This design was run with a modified .lib file in place of the original IHP SG13G2 PDK's. Gate delays, capacitances and power were changed (see the excerpt below), so these are not the results of the original IHP SG13G2. The PDK's .lef, .gds and wire RC files are unchanged.

[config.mk]
export PLATFORM = ihp-sg13g2
export DESIGN_NAME = rubik_cmd_seq
export DESIGN_NICKNAME = d
export VERILOG_FILES = /design/src/rtl/rubik_cmd_seq.sv
export SDC_FILE = /design/constraint.sdc
export NUM_CORES = 1
export LEC_CHECK = 0
export BUFFER_PORTS_ARGS = -buffer_cell sg13g2_buf_2
export CAP_MARGIN = 20
export CORE_MARGIN = 20
export CORE_UTILIZATION = 45
export DETAILED_ROUTE_END_ITERATION = 7
export LIB_FILES = /design/modified/sg13g2_stdcell_typ_1p20V_25C.lib
export SLEW_MARGIN = 30
export SYNTH_ARGS = -nofsm -noshare
export SYNTH_HDL_FRONTEND = slang
export SYNTH_SLANG_ARGS = --single-unit
[constraint.sdc]
create_clock -name clk_i -period 2.92 [get_ports clk_i]
set_input_delay 0.292 -clock clk_i [delete_from_list [all_inputs] [get_ports clk_i]]
set_output_delay 0.292 -clock clk_i [all_outputs]
set_load 0.02 [all_outputs]
[src/rtl/rubik_cmd_seq.sv]
// Move-command sequencer: buffers host move codes in a FIFO and issues one per
// cycle to the cube core, tracking run/solved state and a saturating move count.
module rubik_cmd_seq #(
  parameter int DEPTH = 8
) (
  input  logic       clk_i,
  input  logic       rst_i,
  input  logic       s_valid_i,
  input  logic [3:0] s_cmd_i,
  output logic       s_ready_o,
  input  logic       pause_i,
  output logic [3:0] cmd_o,
  input  logic       done_i,
  output logic       solved_o,
  output logic [7:0] count_o,
  output logic       err_o
);

  localparam int AW = (DEPTH > 1) ? $clog2(DEPTH) : 1;
  localparam logic [AW:0] FULL = (AW+1)'(DEPTH);

  typedef enum logic [1:0] {IDLE, RUN, SOLVED} state_t;

  state_t        state;
  logic [3:0]    mem [DEPTH];
  logic [AW-1:0] wr_ptr;
  logic [AW-1:0] rd_ptr;
  logic [AW:0]   occ;
  logic          accept;
  logic          push;
  logic          pop;
  logic          illegal;

  function automatic logic [7:0] sat_inc(input logic [7:0] v);
    return (v == 8'hFF) ? v : v + 8'd1;
  endfunction

  // Ready depends on registered occupancy only, so a same-cycle pop never raises it.
  assign s_ready_o = (occ < FULL);
  assign accept    = s_valid_i & s_ready_o;
  assign push      = accept & (s_cmd_i != 4'd0) & (s_cmd_i <= 4'd12);
  assign illegal   = accept & (s_cmd_i >= 4'd13);
  assign pop       = (occ != '0) & ~pause_i;

  always_ff @(posedge clk_i) begin
    if (push) mem[wr_ptr] <= s_cmd_i;
  end

  // Stage boundary: FIFO head -> registered cmd_o, with run/solved tracking.
  always_ff @(posedge clk_i) begin
    if (rst_i) begin
      state    <= IDLE;
      wr_ptr   <= '0;
      rd_ptr   <= '0;
      occ      <= '0;
      cmd_o    <= 4'd0;
      count_o  <= 8'd0;
      err_o    <= 1'b0;
      solved_o <= 1'b0;
    end else begin
      if (push) wr_ptr <= wr_ptr + 1'b1;
      if (pop)  rd_ptr <= rd_ptr + 1'b1;
      case ({push, pop})
        2'b10:   occ <= occ + 1'b1;
        2'b01:   occ <= occ - 1'b1;
        default: ;
      endcase
      cmd_o <= pop ? mem[rd_ptr] : 4'd0;
      if (illegal) err_o <= 1'b1;
      case (state)
        IDLE: begin
          if (pop) begin
            state   <= RUN;
            count_o <= 8'd1;
          end
        end
        RUN: begin
          if (pop) begin
            count_o <= sat_inc(count_o);
          end else if (done_i && (occ == '0) && (cmd_o == 4'd0)) begin
            state    <= SOLVED;
            solved_o <= 1'b1;
          end
        end
        SOLVED: begin
          if (pop) begin
            state    <= RUN;
            count_o  <= 8'd1;
            solved_o <= 1'b0;
          end
        end
        default: begin
          state    <= IDLE;
          solved_o <= 1'b0;
        end
      endcase
    end
  end

endmodule
[ihp-sg13g2_excerpts/config.mk]
# From ihp-sg13g2/config.mk (excerpt)
# The design's config.mk overrides what is set with ?=.
export DONT_USE_CELLS += \
sg13g2_lgcp_1 \
sg13g2_sighold \
sg13g2_slgcp_1 \
sg13g2_dfrbp_2
export IO_PLACER_V ?= Metal2
export IO_PLACER_H ?= Metal3
export CORE_MARGIN ?= 17.5
export PLACE_DENSITY ?= 0.65
export MIN_ROUTING_LAYER    ?= Metal2
export MAX_ROUTING_LAYER    ?= Metal5
[ihp-sg13g2_excerpts/tech.lef]
# From ihp-sg13g2/lef/sg13g2_tech.lef (excerpt)
LAYER Metal2
  TYPE ROUTING ;
  DIRECTION VERTICAL ;
  PITCH 0.48 ;
  WIDTH 0.20 ;
END Metal2
LAYER Metal3
  TYPE ROUTING ;
  DIRECTION HORIZONTAL ;
  PITCH 0.42 ;
  WIDTH 0.20 ;
END Metal3
LAYER Metal4
  TYPE ROUTING ;
  DIRECTION VERTICAL ;
  PITCH 0.48 ;
  WIDTH 0.20 ;
END Metal4
LAYER Metal5
  TYPE ROUTING ;
  DIRECTION HORIZONTAL ;
  PITCH 0.42 ;
  WIDTH 0.20 ;
END Metal5
# From ihp-sg13g2/lef/sg13g2_stdcell.lef (excerpt)
SITE CoreSite
  CLASS CORE ;
  SIZE 0.48 BY 3.78 ;
END CoreSite
[ihp-sg13g2_excerpts/setRC.tcl]
# From ihp-sg13g2/setRC.tcl (excerpt)
# Resistance in kohm and capacitance in pF, per um of wire. Final timing uses extracted values instead.
set_layer_rc -layer Metal2 -resistance 2.53519E-03 -capacitance 1.69121E-04
set_layer_rc -layer Metal3 -resistance 1.54329E-03 -capacitance 1.82832E-04
set_layer_rc -layer Metal4 -resistance 6.31424E-04 -capacitance 1.66454E-04
set_layer_rc -layer Metal5 -resistance 6.84051E-04 -capacitance 8.57431E-05
set_wire_rc -signal -resistance 2.07259E-03 -capacitance 1.73072E-04
set_wire_rc -clock -resistance 2.48603E-03 -capacitance 1.44812E-04
[ihp-sg13g2_excerpts/modified/cells.lib]
/* Modified .lib (not the original IHP SG13G2 values) */
/* Excerpt of the modified library that the flow read. Cells: for some kinds of gate, the type with
   the most total area after synthesis of the first run. Some cells of the worst setup path after
   layout of the first run are included. Some of that path's arcs have their delay table, with only
   the index points near the path's slews and loads. The other tables are samples, cut to their
   first index points. Everything else is left out. */
/* /design/modified/sg13g2_stdcell_typ_1p20V_25C.lib (modified) */
library (sg13g2_stdcell_typ_1p20V_25C) {
  delay_model : table_lookup;
  capacitive_load_unit (1,pf);
  leakage_power_unit : "1pW";
  time_unit : "1ns";
  voltage_unit : "1V";
  nom_voltage : 1.2;
  power_lut_template (POWER_7x7ds1) {
    variable_1 : input_transition_time;
    variable_2 : total_output_net_capacitance;
  }
  lu_table_template (TIMING_DELAY_7x7ds1) {
    variable_1 : input_net_transition;
    variable_2 : total_output_net_capacitance;
  }
  power_lut_template (passive_POWER_7x1ds1) {
    variable_1 : input_transition_time;
  }
  cell (sg13g2_a21oi_1) {
    area : 9.072;
    cell_leakage_power : 77.8444;
    pin (Y) {
      direction : "output";
      function : "!((A1*A2)+B1)";
      timing () {
        related_pin : "A2";
        timing_sense : negative_unate;
        timing_type : combinational;
        cell_fall (TIMING_DELAY_7x7ds1) {
          index_1 ("0.0966, 0.174");
          index_2 ("0.001, 0.0234, 0.039");
          values ( \
            "0.0659979, 0.159781, 0.218513", \
            "0.0832249, 0.18921, 0.250306" \
          );
        }
      }
    }
    pin (A1) {
      direction : "input";
      capacitance : 0.00253169;
    }
    pin (A2) {
      direction : "input";
      capacitance : 0.00256157;
    }
    pin (B1) {
      direction : "input";
      capacitance : 0.00241776;
    }
  }
  cell (sg13g2_and2_1) {
    area : 9.072;
    cell_leakage_power : 88.0704;
    pin (X) {
      direction : "output";
      function : "(A*B)";
    }
    pin (A) {
      direction : "input";
      capacitance : 0.00172894;
    }
    pin (B) {
      direction : "input";
      capacitance : 0.00172456;
    }
  }
  cell (sg13g2_and4_1) {
    area : 14.5152;
    pin (X) {
      direction : "output";
      function : "(A*B*C*D)";
      timing () {
        related_pin : "B";
        timing_sense : positive_unate;
        timing_type : combinational;
        cell_rise (TIMING_DELAY_7x7ds1) {
          index_1 ("0.174, 0.3294, 0.6408");
          index_2 ("0.001, 0.0234");
          values ( \
            "0.234728, 0.345176", \
            "0.282213, 0.396497", \
            "0.35208, 0.47411" \
          );
        }
      }
    }
    pin (A) {
      direction : "input";
      capacitance : 0.00161144;
    }
    pin (B) {
      direction : "input";
      capacitance : 0.00169714;
    }
    pin (C) {
      direction : "input";
      capacitance : 0.00169401;
    }
    pin (D) {
      direction : "input";
      capacitance : 0.00169942;
    }
  }
  cell (sg13g2_buf_16) {
    area : 45.36;
    cell_leakage_power : 664.987;
    pin (X) {
      direction : "output";
      function : "A";
      timing () {
        related_pin : "A";
        timing_sense : positive_unate;
        timing_type : combinational;
        cell_rise (TIMING_DELAY_7x7ds1) {
          index_1 ("0.0186, 0.0966, 0.174");
          index_2 ("0.001, 0.3744");
          values ( \
            "0.0694023, 0.161128", \
            "0.116076, 0.209282", \
            "0.146352, 0.242058" \
          );
        }
      }
    }
    pin (A) {
      direction : "input";
      capacitance : 0.0124464;
    }
  }
  cell (sg13g2_dfrbpq_1) {
    area : 48.9888;
    cell_leakage_power : 428.833;
    pin (Q) {
      direction : "output";
      function : "IQ";
      timing () {
        related_pin : "CLK";
        timing_sense : non_unate;
        timing_type : rising_edge;
        cell_fall (TIMING_DELAY_7x7ds1) {
          index_1 ("0.0186, 0.0966, 0.174");
          index_2 ("0.0234, 0.039");
          values ( \
            "0.211209, 0.246168", \
            "0.249322, 0.284419", \
            "0.274828, 0.309887" \
          );
        }
      }
    }
    pin (CLK) {
      direction : "input";
      capacitance : 0.00238192;
      internal_power () {
        rise_power (passive_POWER_7x1ds1) {
          index_1 ("0.0186, 0.0966, 0.174");
          values ( \
            "0.0119305, 0.0115133, 0.0115419" \
          );
        }
      }
    }
    pin (D) {
      direction : "input";
      capacitance : 0.00122087;
    }
    pin (RESET_B) {
      direction : "input";
      capacitance : 0.00437453;
    }
    ff (IQ,IQN) {
      clear : "RESET_B'";
      clocked_on : "CLK";
      next_state : "D";
    }
  }
  cell (sg13g2_inv_1) {
    area : 5.4432;
    cell_leakage_power : 50.4026;
    pin (Y) {
      direction : "output";
      function : "!(A)";
      timing () {
        related_pin : "A";
        timing_sense : negative_unate;
        timing_type : combinational;
        cell_rise (TIMING_DELAY_7x7ds1) {
          index_1 ("0.0186, 0.0966, 0.174");
          index_2 ("0.001, 0.0234");
          values ( \
            "0.0236494, 0.0976314", \
            "0.0458084, 0.146486", \
            "0.0568782, 0.185185" \
          );
        }
      }
    }
    pin (A) {
      direction : "input";
      capacitance : 0.00197854;
    }
  }
  cell (sg13g2_mux2_1) {
    area : 18.144;
    cell_leakage_power : 194.608;
    pin (X) {
      direction : "output";
      function : "(!S*A0)+(S*A1)";
      timing () {
        related_pin : "A0";
        timing_sense : positive_unate;
        timing_type : combinational;
        cell_rise (TIMING_DELAY_7x7ds1) {
          index_1 ("0.0186, 0.0966");
          index_2 ("0.001, 0.0234");
          values ( \
            "0.0552114, 0.104564", \
            "0.0800298, 0.129615" \
          );
        }
      }
      internal_power () {
        related_pin : "S";
        rise_power (POWER_7x7ds1) {
          index_1 ("0.0186, 0.0966");
          index_2 ("0.001, 0.0234");
          values ( \
            "0.00599067, 0.00624186", \
            "0.00593038, 0.00616884" \
          );
        }
      }
    }
    pin (A0) {
      direction : "input";
      capacitance : 0.00261372;
    }
    pin (A1) {
      direction : "input";
      capacitance : 0.00271153;
    }
    pin (S) {
      direction : "input";
      capacitance : 0.00474729;
    }
  }
  cell (sg13g2_nand4_1) {
    area : 10.8864;
    cell_leakage_power : 60.4374;
    pin (Y) {
      direction : "output";
      function : "!(A*B*C*D)";
      timing () {
        related_pin : "A";
        timing_sense : negative_unate;
        timing_type : combinational;
        cell_rise (TIMING_DELAY_7x7ds1) {
          index_1 ("0.0186, 0.0966, 0.174");
          index_2 ("0.001, 0.0234");
          values ( \
            "0.034068, 0.11344", \
            "0.0656566, 0.167498", \
            "0.0813395, 0.210605" \
          );
        }
      }
    }
    pin (A) {
      direction : "input";
      capacitance : 0.00284232;
    }
    pin (B) {
      direction : "input";
      capacitance : 0.00298024;
    }
    pin (C) {
      direction : "input";
      capacitance : 0.00299878;
    }
    pin (D) {
      direction : "input";
      capacitance : 0.00296935;
    }
  }
  cell (sg13g2_nor2_1) {
    area : 7.2576;
    cell_leakage_power : 43.1202;
    pin (Y) {
      direction : "output";
      function : "!(A+B)";
      internal_power () {
        related_pin : "B";
        rise_power (POWER_7x7ds1) {
          index_1 ("0.0186, 0.0966, 0.174");
          index_2 ("0.001, 0.0234, 0.039");
          values ( \
            "0.00148145, 0.00175854, 0.0017602", \
            "0.00142613, 0.00159055, 0.00161411", \
            "0.00152832, 0.00157588, 0.00158851" \
          );
        }
      }
    }
    pin (A) {
      direction : "input";
      capacitance : 0.00258458;
    }
    pin (B) {
      direction : "input";
      capacitance : 0.0024812;
    }
  }
  cell (sg13g2_nor2b_1) {
    area : 9.072;
    pin (Y) {
      direction : "output";
      function : "!(A+!B_N)";
      timing () {
        related_pin : "B_N";
        timing_sense : positive_unate;
        timing_type : combinational;
        cell_rise (TIMING_DELAY_7x7ds1) {
          index_1 ("0.0186, 0.0966, 0.174");
          index_2 ("0.001, 0.0234, 0.039");
          values ( \
            "0.0682961, 0.193039, 0.278344", \
            "0.100158, 0.225136, 0.310703", \
            "0.12064, 0.24579, 0.331326" \
          );
        }
      }
    }
    pin (A) {
      direction : "input";
      capacitance : 0.00248496;
    }
    pin (B_N) {
      direction : "input";
      capacitance : 0.00192604;
    }
  }
  cell (sg13g2_nor4_1) {
    area : 10.8864;
    pin (Y) {
      direction : "output";
      function : "!(A+B+C+D)";
      timing () {
        related_pin : "B";
        timing_sense : negative_unate;
        timing_type : combinational;
        cell_rise (TIMING_DELAY_7x7ds1) {
          index_1 ("0.0186, 0.0966");
          index_2 ("0.001, 0.0234");
          values ( \
            "0.105424, 0.358925", \
            "0.129233, 0.383902" \
          );
        }
      }
    }
    pin (A) {
      direction : "input";
      capacitance : 0.00253874;
    }
    pin (B) {
      direction : "input";
      capacitance : 0.00255255;
    }
    pin (C) {
      direction : "input";
      capacitance : 0.00252648;
    }
    pin (D) {
      direction : "input";
      capacitance : 0.0024077;
    }
  }
  cell (sg13g2_o21ai_1) {
    area : 9.072;
    cell_leakage_power : 94.98;
    pin (Y) {
      direction : "output";
      function : "!((A1+A2)*B1)";
      timing () {
        related_pin : "A2";
        timing_sense : negative_unate;
        timing_type : combinational;
        cell_rise (TIMING_DELAY_7x7ds1) {
          index_1 ("0.0186, 0.0966");
          index_2 ("0.001, 0.0234");
          values ( \
            "0.0707654, 0.2618", \
            "0.106356, 0.30491" \
          );
        }
      }
    }
    pin (A1) {
      direction : "input";
      capacitance : 0.00300068;
    }
    pin (A2) {
      direction : "input";
      capacitance : 0.00297313;
    }
    pin (B1) {
      direction : "input";
      capacitance : 0.00285657;
    }
  }
  cell (sg13g2_or3_1) {
    area : 12.7008;
    cell_leakage_power : 99.9769;
    pin (X) {
      direction : "output";
      function : "(A+B+C)";
      timing () {
        related_pin : "A";
        timing_sense : positive_unate;
        timing_type : combinational;
        cell_rise (TIMING_DELAY_7x7ds1) {
          index_1 ("0.0186, 0.0966");
          index_2 ("0.001, 0.0234, 0.039");
          values ( \
            "0.0451895, 0.0925379, 0.123135", \
            "0.0738094, 0.121434, 0.152003" \
          );
        }
      }
    }
    pin (A) {
      direction : "input";
      capacitance : 0.00186785;
    }
    pin (B) {
      direction : "input";
      capacitance : 0.00181989;
    }
    pin (C) {
      direction : "input";
      capacitance : 0.00173022;
    }
  }
  cell (sg13g2_tiehi) {
    area : 7.2576;
    cell_leakage_power : 38.3236;
    pin (L_HI) {
      direction : "output";
      function : "1";
    }
  }
  cell (sg13g2_xnor2_1) {
    area : 14.5152;
    cell_leakage_power : 93.4882;
    pin (Y) {
      direction : "output";
      function : "!(A^B)";
      timing () {
        related_pin : "A";
        timing_sense : non_unate;
        timing_type : combinational;
        cell_rise (TIMING_DELAY_7x7ds1) {
          index_1 ("0.0186, 0.0966");
          index_2 ("0.001, 0.0234");
          values ( \
            "0.0582038, 0.199464", \
            "0.0876734, 0.233884" \
          );
        }
      }
    }
    pin (A) {
      direction : "input";
      capacitance : 0.00556557;
    }
    pin (B) {
      direction : "input";
      capacitance : 0.00503743;
    }
  }
}
The following results are with the modified .lib, not the original.
; The excerpt's cells in the synthesized netlist of the first run
[synth_cell_usage]
columns = cell, n, total_area_um2
row1 = dfrbpq_1, 58, 2841.4
row2 = mux2_1, 28, 508.0
row3 = nor2_1, 29, 210.5
row4 = a21oi_1, 15, 136.1
row5 = o21ai_1, 13, 117.9
row6 = buf_16, 2, 90.7
row7 = nor2b_1, 10, 90.7
row8 = xnor2_1, 4, 58.1
row9 = inv_1, 10, 54.4
row10 = nand4_1, 5, 54.4
row11 = or3_1, 3, 38.1
row12 = nor4_1, 3, 32.7
row13 = and2_1, 2, 18.1
row14 = and4_1, 1, 14.5
row15 = tiehi, 1, 7.3
row16 = other types (21), 83, 1190.2
row17 = all cells, 267, 5463.2

; Slew, load and delay along the final worst setup path of the first run
; Loads are pin plus wire capacitance. Wire resistance can move a delay away from a plain table lookup.
[layout_path_start]
kind = register to register
launch_clk_at_ns = 0.3728
[layout_arcs]
columns = cell, pins, edge_in_out, wire_delay_in_ns, in_slew_ns, fanout, output_load_pF, cell_delay_ns, out_arrival_ns
row1 = dfrbpq_1, CLK to Q, rise to fall, 0.0000, 0.0368, 8, 0.0288, 0.2319, 0.6047
row2 = nor4_1, B to Y, fall to rise, 0.0003, 0.0947, 3, 0.0171, 0.3115, 0.9165
row3 = and4_1, B to X, rise to rise, 0.0004, 0.3168, 3, 0.0189, 0.3692, 1.2861
row4 = a21oi_1, A2 to Y, rise to fall, 0.0005, 0.1351, 1, 0.0039, 0.0877, 1.3743
row5 = o21ai_1, A2 to Y, fall to rise, 0.0000, 0.0503, 1, 0.0040, 0.1115, 1.4858
row6 = nor2b_1, B_N to Y, rise to rise, 0.0000, 0.0954, 1, 0.0027, 0.1091, 1.5949
[layout_capture]
t_arrival_ns = 1.5950
required_time_ns = 3.1693
setup_slack_ns = 1.5743

The following results are with the modified .lib, not the original.
==> results.md, run 1 <==
- Max cap viols: 0
- Max-fanout violation count: 1
- DRC: 0
- Worst Tran Pin Value: ~320 ps
- Drt wl/cell: around 23 um
- Initial drt markers: between 100 and 150
- Largest net degree at the start of global routing: 17
- N_taps: 0
- CTS clk-pin slew, worst paths: approximately 40 ps
- DP HPWL: ~6400 um
- GR Overflow Total: 0
- Leak Pwr: between 0.2 and 0.25 uW
- Input/output buffers: 23
- Routed vias: between 2000 and 2500
- N_diodes: 0
- CTS Buffer Depth: 2
- Die H: between 150 and 200 um
- Htree depth: 4
- Worst Skew: approximately 4.0 ps
- Clock latency on the worst-skew pair: about 380 ps
- Detail Route Metal3 WL: between 3000 and 4000 um
- Row count: 28
- Setup TNS: 0 ps
- Count leader, synth: dfrbpq_1
- Worst Path Required: 3170 ps
- Num Clock Sinks: 58
- Most instantiated cells after synthesis: 58 x dfrbpq_1, 29 x nor2_1, 28 x mux2_1
- Post-synthesis mux area share: 16.7%
- Compound-Gate Fraction of Synth Area: about 6%
- Failing checks: max-fanout violations
- Final ANT Viol Nets: 0
- Total CTS buffers: 17
- Worst setup EP type: register
- Initial antenna violation count: 0
- Vias/cell: ~5.7
- Fin. max-slew vios: 0
- Core area: 11600 um2
- Worst-path fanout max: 8
- Metal4 wire length: between 80 and 90 um
- I/O pin total: 24
- Chip width: approximately 150 um
- Fillers: roughly 630
- CTS Hold Bufs: 0
- Critical setup path kind: reg2reg
- TritonRoute pass-1 iters: 4
- CP cell instances: nor4_1 -> and4_1 -> a21oi_1 -> o21ai_1 -> nor2b_1
- Unrepaired setup endpoints after global routing: false
- Final GP Congestion: ~0.46
- Count of state elements after synthesis: 58
- Worst slew margin: 87.3%
- DP Cell Count: 339
- Largest stage delay, worst path: 370 ps
- Post-synthesis xor/xnor area fraction: about 1.6%
- Hold Fails Final Rpt: 0
- CTS tree: done
- Seq/Total Area, Yosys: 52.0%
- Post-Synthesis Cells: about 270
- Metal2 Wirelength: roughly 4500 um
- Post-CTS sizing: 0
- Power density over the cells: ~340 nW/um2
- Fraction of layout cells with a size suffix above 1: 17.4%
- CTS Root Cell: buf_4
- Outcome: finished, violations left
- Mapped Area: 5460 um2
- Nets: roughly 370
- Hold WC Path Type: in2reg
- CP startpoint kind: register
- Fin crit share: 46.1%
- Synth warn: 1
- Largest family of logic cells by synthesized area: simple AND/OR/NAND/NOR gates
- Routed WL: 8490 um
- Post-CTS setup buffer count: 0
- Synth Area per Inst: roughly 20 um2
- Synth top area share: a little over half
- Tot GR Track Use: roughly 5.6%
- Post-route insts no fill: about 360
- Min Tclk post-route: 1350 ps
- Slowest cell on the critical path: and4_1
- Fmax: about 0.74 GHz
- Initial Utilization: a little under half
- Synth area leaders: dfrbpq_1 52%, mux2_1 9.3%, mux4_1 5.6%
- Synth Flop Type: dfrbpq_1
- Layout area overhead: 16.3%
- VDD IR-drop max: around 2.5 mV
- First-pass GRT wire length: between 10000 and 15000 um
- Post-synthesis simple-gate area fraction: 17.0%
- Vias in the first global route: around 2200
- Die area: roughly 23000 um2
- CP arrival: between 1500 and 2000 ps
- Cell taking the most area after synthesis: dfrbpq_1
- Yosys cell types: 36
- Setup violators final: 0
registers in the layout, indices dropped and copies added (netlist names):
name / cells
count_o: 8
state: 2
wr_ptr: 3
occ: 4
err_o: 1
solved_o: 1
mem: 32
cmd_o: 4
rd_ptr: 3
area by class of cell:
cell class | count | area [um2] | share of cell area (%)
tie | 58 | 421 | 6.62
clock buffer | 23 | 479 | 7.54
multi-input combinational | 176 | 2250 | 35.4
sequential | 58 | 2840 | 44.7
timing repair buffer | 36 | 303 | 4.77
inverter | 11 | 61.7 | 0.971
cell usage in the layout, fill, tap and decap left out, drive strengths merged, types with 4 or more instances in the layout:
cell type / instances
nor3: 17
xnor2: 4
nor2: 31
tiehi: 58
o21ai: 13
dfrbpq: 58
mux2: 33
nor4: 6
buf: 59
nand4: 5
mux4: 8
or2: 4
nand3: 4
nand2: 7
a21oi: 15
inv: 11
nor2b: 10
power breakdown:
group	internal [uW]	switching (uW)	total [uW]
registers	1310	47.1	1360
clock network	422	204	627
logic	93.6	91.5	185
total	1830	343	2170
metrics by stage:
stage          total power [uW]  worst slack (ps)  util [%]  hold WS (ps)  instance area (um2)
6_report                   2170              1570      54.6          74.3                 6350
5_1_grt                    2260              1440      54.6          49.8                 6350
4_1_cts                    2190              1540      54.6          56.7                 6350
3_5_place_dp               1560              1390      50.5           279                 5880
3_3_place_gp               1550              1400      50.5           276                 5880
2_1_floorplan              1510              1660         -           267                 5880
path summary, 6_finish.rpt:
path         startpoint          to  slack (ps)  depth (start not counted)
max              occ[0]    solved_o        1570                          5
min               rst_i  count_o[1]          70                          2
max reg2reg      occ[0]    solved_o        1570                          5
min reg2reg   mem[7][3]   mem[7][3]         290                          1
critical path, delay by kind of cell, from the launching register on:
kind	cells	cell delay, ps
flip-flops	1	230
AO/OA/AOI/OAI	2	200
AND/OR/NAND/NOR	3	790
logic make-up after synthesis:
group / after synthesis
AND/OR/NAND/NOR: 96
multiplexers: 41
buffers and inverters: 32
XOR/XNOR: 6
flip-flops: 58
other: 1
AO/OA/AOI/OAI: 33
per-layer routing:
| metal | global-route usage [%] | vias to the layer above | part of all wire [%] |
|---|---|---|---|
| Metal1 | - | 1120 | - |
| Metal2 | 13.7 | 901 | 53 |
| Metal3 | 9.39 | 31 | 46 |
| Metal4 | 0 | 3 | 1.0 |
| Metal5 | 0 | - | 0.071 |
Note: power is estimated with default switching activity, not from simulation.
==> inputs of run 2 (changes only) <==
==> constraint.sdc (replaced) <==
create_clock -name clk_i -period 1.3 [get_ports clk_i]
set_input_delay 0.13 -clock clk_i [delete_from_list [all_inputs] [get_ports clk_i]]
set_output_delay 0.13 -clock clk_i [all_outputs]
set_load 0.02 [all_outputs]
The following results are with the modified .lib, not the original.
==> results.md, run 2 (synthesis results as in run 1) <==
- Outcome: finished, violations left
- DRC: 0
- Biggest register: mem
- Chip width: 150 um
- Hold Fails Final Rpt: 0
- Tot GR Track Use: approximately 5.6%
- VDD IR-drop max: ~8.1 mV
- Worst Tran Pin Value: 280 ps
- Row count: 28
- Worst slew margin: roughly nine tenths
- Drt wl/cell: 22.8 um
- Worst-path fanout max: 8
- Fraction of layout cells with a size suffix above 1: between 15 and 20%
- CTS Buffer Depth: 2
- Slowest cell on the critical path: and4_2
- CP startpoint kind: register
- Max FFs per register: 32
- CP cell instances: nor4_2 -> and4_2 -> a21oi_1 -> o21ai_1 -> nor2b_1
- Worst setup EP type: register
- Core area: 11600 um2
- Routed WL: between 8000 and 9000 um
- CTS tree: done
- Setup TNS: 0 ps
- Worst Path Required: about 1600 ps
- Vias/cell: 5.58
- Most frequent cells in the layout: 58 x dfrbpq_1, 58 x tiehi, 29 x nor2_1, 28 x mux2_1, 25 x buf_2
- Max cap viols: 0
- Num Clock Sinks: 58
- Max-fanout violation count: 1
- First-pass GRT wire length: 13700 um
- Initial Utilization: between 40% and 50%
- Fin crit share: roughly 90%
- Hold WS: 73.7 ps
- Top delay family on crit path: simple AND/OR/NAND/NOR gates
- Power density over the cells: 758 nW/um2
- Worst Skew: approximately 3.4 ps
- Nets: about 380
- N_diodes: 0
- Final ANT Viol Nets: 0
- Initial drt markers: 97
- GR Overflow Total: 0
- DP Cell Count: between 300 and 400
- CTS clk-pin slew, worst paths: around 40 ps
- Htree depth: 4
- Hold WC Path Type: in2reg
- CTS Root Cell: buf_4
- Die H: about 150 um
- Fin. max-slew vios: 0
- Routed vias: approximately 2100
- Largest stage delay, worst path: about 310 ps
- Input/output buffers: 23
- Critical setup path kind: reg2reg
- Largest net degree at the start of global routing: 17
- Clock latency on the worst-skew pair: between 300 and 400 ps
- Unrepaired setup endpoints after global routing: false
- Leak Pwr: between 0.2 and 0.25 uW
- Layout area overhead: 18.2%
- Final GP Congestion: roughly 0.46
- Failing checks: max-fanout violations
- CP arrival: between 1000 and 1500 ps
- TritonRoute pass-1 iters: 4
- Post-route insts no fill: between 300 and 400
- DP HPWL: 6310 um
- N_taps: 0
- Vias in the first global route: approximately 2200
- Worst Path Buf+Inv: 0
- Die area: 22600 um2
- Setup violators final: 0
- I/O pin total: 24
- Fmax: between 0.8 and 0.9 GHz
- Min Tclk post-route: ~1200 ps
- Total CTS buffers: 17
- Initial antenna violation count: 0
- Biggest regs: mem x32, count_o x8
## run 2: cell count changes in the layout (fill, tap and decap cells not counted)
cell,previous run,this run
nor4_1,3,2
buf_1,13,21
nor4_2,3,4
and4_2,0,1
buf_2,23,25
dlygate4sd3_1,0,1
and4_1,1,0
## run 2: metrics by stage
| stage | cell area, um2 | setup WS [ps] | total power [uW] | util, % |
|---|---|---|---|---|
| after global placement | 5940 | -79.9 | 3500 | 51.0 |
| after global routing | 6460 | 6.39 | 5090 | 55.5 |
| final | 6460 | 133 | 4900 | 55.5 |
| after CTS | 6440 | 41.3 | 4930 | 55.4 |
| after floorplan | 5880 | 143 | 3400 | - |
| after detailed placement | 5940 | -85.5 | 3510 | 51.0 |
## run 2: worst paths after layout
| kind | startpoint | end | slack [ps] | depth (start not counted) |
|---|---|---|---|---|
| hold / removal | pause_i | occ[2] | 70 | 4 |
| setup reg to reg | occ[0] | solved_o | 130 | 5 |
| setup / recovery | occ[0] | solved_o | 130 | 5 |
| hold reg to reg | mem[0][3] | mem[0][3] | 290 | 1 |
## run 2: layout make-up
type                            count  area [um2]
Multi-Input combinational cell    176        2260
Sequential cell                    58        2840
Fill cell                         633        5170
Timing Repair Buffer               47         396
Clock buffer                       23         479
Tie cell                           58         421
Inverter                           11        61.7
## run 2: metal layers
metal	up-vias	global-route usage (%)	part of all wire, %	wire length, um
Metal3	32	9.34	45	3870
Metal5	-	0	0	0
Metal4	0	0	1.6	138
Metal2	906	13.6	53	4510
Metal1	1143	-	-	-
## run 2: repair_timing
action,4_1_cts,5_1_grt
setup buffers,0,2
hold buffers,1,0
hold endpoints to repair,2,0
endpoints found under the setup margin,1,2
pin swaps,0,3
resized for setup,1,1
gates cloned,0,0
## run 2: worst reg2reg max path: cells and delay by family (launching register included)
kind | cells | stage delay (ps)
simple gates | 3 | 610
flops | 1 | 240
compound gates | 2 | 170
## run 2: where the power goes
part | switching (uW) | internal (uW)
clock network | 461 | 949
registers | 99.4 | 2940
logic | 220 | 223
total | 781 | 4120
==> inputs of run 3 (changes only) <==
--- a/config.mk
+++ b/config.mk
@@ -5,11 +5,10 @@
 export SDC_FILE = /design/constraint.sdc
 export NUM_CORES = 1
 export LEC_CHECK = 0
-export BUFFER_PORTS_ARGS = -buffer_cell sg13g2_buf_2
-export CAP_MARGIN = 20
 export CORE_MARGIN = 20
 export CORE_UTILIZATION = 45
 export DETAILED_ROUTE_END_ITERATION = 7
+export DONT_BUFFER_PORTS = 1
 export LIB_FILES = /design/modified/sg13g2_stdcell_typ_1p20V_25C.lib
 export SLEW_MARGIN = 30
 export SYNTH_ARGS = -nofsm -noshare
The following results are with the modified .lib, not the original.
==> results.md, run 3 (synthesis results as in run 1) <==
- Outcome: finished, violations left
- Failing checks: max-fanout violations
- Max-fanout violation count: 1
- Post-route cell area: about 6400 um2
- Worst r2r src: occ[2]
- Switching fraction of total power: around 16%
- Vias/cell: between 5 and 6
- Switching pwr: approximately 770 uW
- Row count: 28
- GR Overflow Total: 0
- Htree depth: 4
- Input/output buffers: 0
- Critical setup path kind: reg2reg
- Worst Skew: around 3.6 ps
- Worst-path fanout max: 6
- Post-route insts no fill: about 360
- Most common cell after layout, fill and taps aside: tiehi
- Util after Layout: 54.8%
- VDD IR-drop max: 5.91 mV
- CP arrival: between 1000 and 1500 ps
- Metal4 wire length: between 300 and 400 um
- Power density over the cells: 765 nW/um2
- Detail Route Metal3 WL: around 3700 um
- CP startpoint kind: register
- Fin crit share: between 90% and 100%
- Layout area overhead: 16.7%
- Reg power frac: 62.6%
- Unrepaired setup endpoints after global routing: true
- CTS clk-pin slew, worst paths: roughly 40 ps
- CTS Buffer Depth: 2
- Worst Path Buf+Inv: 0
- I/O pin total: 24
- Fraction of layout cells with a size suffix above 1: 12.9%
- CTS tree: done
- Drt wl/cell: about 25 um
- Worst setup EP type: register
- Leak Pwr: approximately 0.24 uW
- CTS Root Cell: buf_4
- Largest stage delay, worst path: 330 ps
- Max cap viols: 0
- Fillers: around 620
- Multi-input gate area: 2260 um2
- Slowest cell on the critical path: and4_2
- Comb power frac: around 8.7%
- N_diodes: 0
- N_taps: 0
- Final GP Congestion: about 0.46
- CP cell instances: nor4_2 -> and4_2 -> a21oi_1 -> o21ai_1 -> nor2b_1
- Num Clock Sinks: 58
- Die area: between 20000 and 25000 um2
- Most frequent cells in the layout: 58 x tiehi, 57 x dfrbpq_1, 29 x nor2_1, 28 x mux2_1, 19 x buf_1
- Internal: a little over 4000 uW
- Fin. max-slew vios: 0
- Final ANT Viol Nets: 0
- Die H: approximately 150 um
- Core area: approximately 12000 um2
- Nets: 362
- Clock latency on the worst-skew pair: 380 ps
- Worst R2R Setup Slack: approximately 100 ps
- Max FFs per register: 32
- Crit path launch: occ[2]
- Initial Utilization: around 47%
- Biggest regs: mem x32, count_o x8
- Hold Crit Start: pause_i
- DP Cell Count: 320
- Routed vias: around 2100
- Chip width: roughly 150 um
- Metal2 Wirelength: roughly 4800 um
- Initial drt markers: 149
- Largest net degree at the start of global routing: 28
- DP HPWL: ~6300 um
- Worst Path Required: approximately 1600 ps
- Area of placed instances: 5700 um2
- Hold WC Path Type: in2reg
- Initial antenna violation count: 0
- DRC: 0
- Clock power share: roughly 29%
- Total CTS buffers: 17
- Hold Fails Final Rpt: 0
- Worst Tran Pin Value: 294 ps
- Top delay family on crit path: simple AND/OR/NAND/NOR gates
- Biggest register: mem
- First-pass GRT wire length: between 10000 and 15000 um
- Routed WL: 8840 um
- Vias in the first global route: between 2000 and 2500
- Fmax: between 0.8 and 0.9 GHz
- Reg area: between 2000 and 3000 um2
- Min Tclk post-route: 1200 ps
- Worst slew margin: 88.3%
- Tot GR Track Use: 5.75%
- Setup violators final: 0
- TritonRoute pass-1 iters: 4
-- run 3: per-layer routing --
metal	GRT usage, %	part of all wire [%]
Metal2	14.9	54
Metal3	8.70	42
Metal4	0.166	3.9
Metal5	0	0.19
-- run 3: final timing paths --
path                              endpoint  cells past startpoint
worst min register to register   mem[0][0]                      1
worst max register to register    solved_o                      5
worst min-delay path            count_o[3]                      3
worst max-delay path              solved_o                      5
-- run 3: cell type report --
class	instances	area share, %
clock buffer	23	7.51
inverter	11	0.967
multi-input combinational	176	35.4
sequential	58	44.6
tie	58	6.60
timing repair buffer	31	4.89
-- run 3: stage by stage --
| step | TNS, ps | hold WS (ps) | power (uW) | worst slack (ps) |
|---|---|---|---|---|
| after floorplan | 0 | 267 | 3400 | 143 |
| after global placement | -96.3 | 193 | 3460 | -96.3 |
| after detailed placement | -71.2 | 194 | 3470 | -71.2 |
| after CTS | 0 | 2.54 | 4900 | 40.1 |
| after global routing | -20.2 | 47.4 | 5060 | -20.2 |
| final | 0 | 45.3 | 4880 | 100 |
-- run 3: power groups by stage --
stage	registers [uW]	clock network (uW)	logic, uW
finish	3050	1400	424
floorplan	3040	0	359
global route	3070	1500	479
CTS	3050	1430	419
global placement	3080	0	378
detailed placement	3080	0	385
-- run 3: worst min-delay path: cells and delay by family --
| family | cells | cell delay [ps] |
|---|---|---|
| AND/OR/NAND/NOR | 2 | 170 |
| AO/OA/AOI/OAI | 1 | 90 |
-- run 3: timing repair --
action	in CTS	in global routing
setup buffers	0	1
gates resized for setup	1	4
hold buffers	8	1
pin swaps	0	2
endpoints found under the hold margin	58	1
endpoints found under the setup margin	1	3
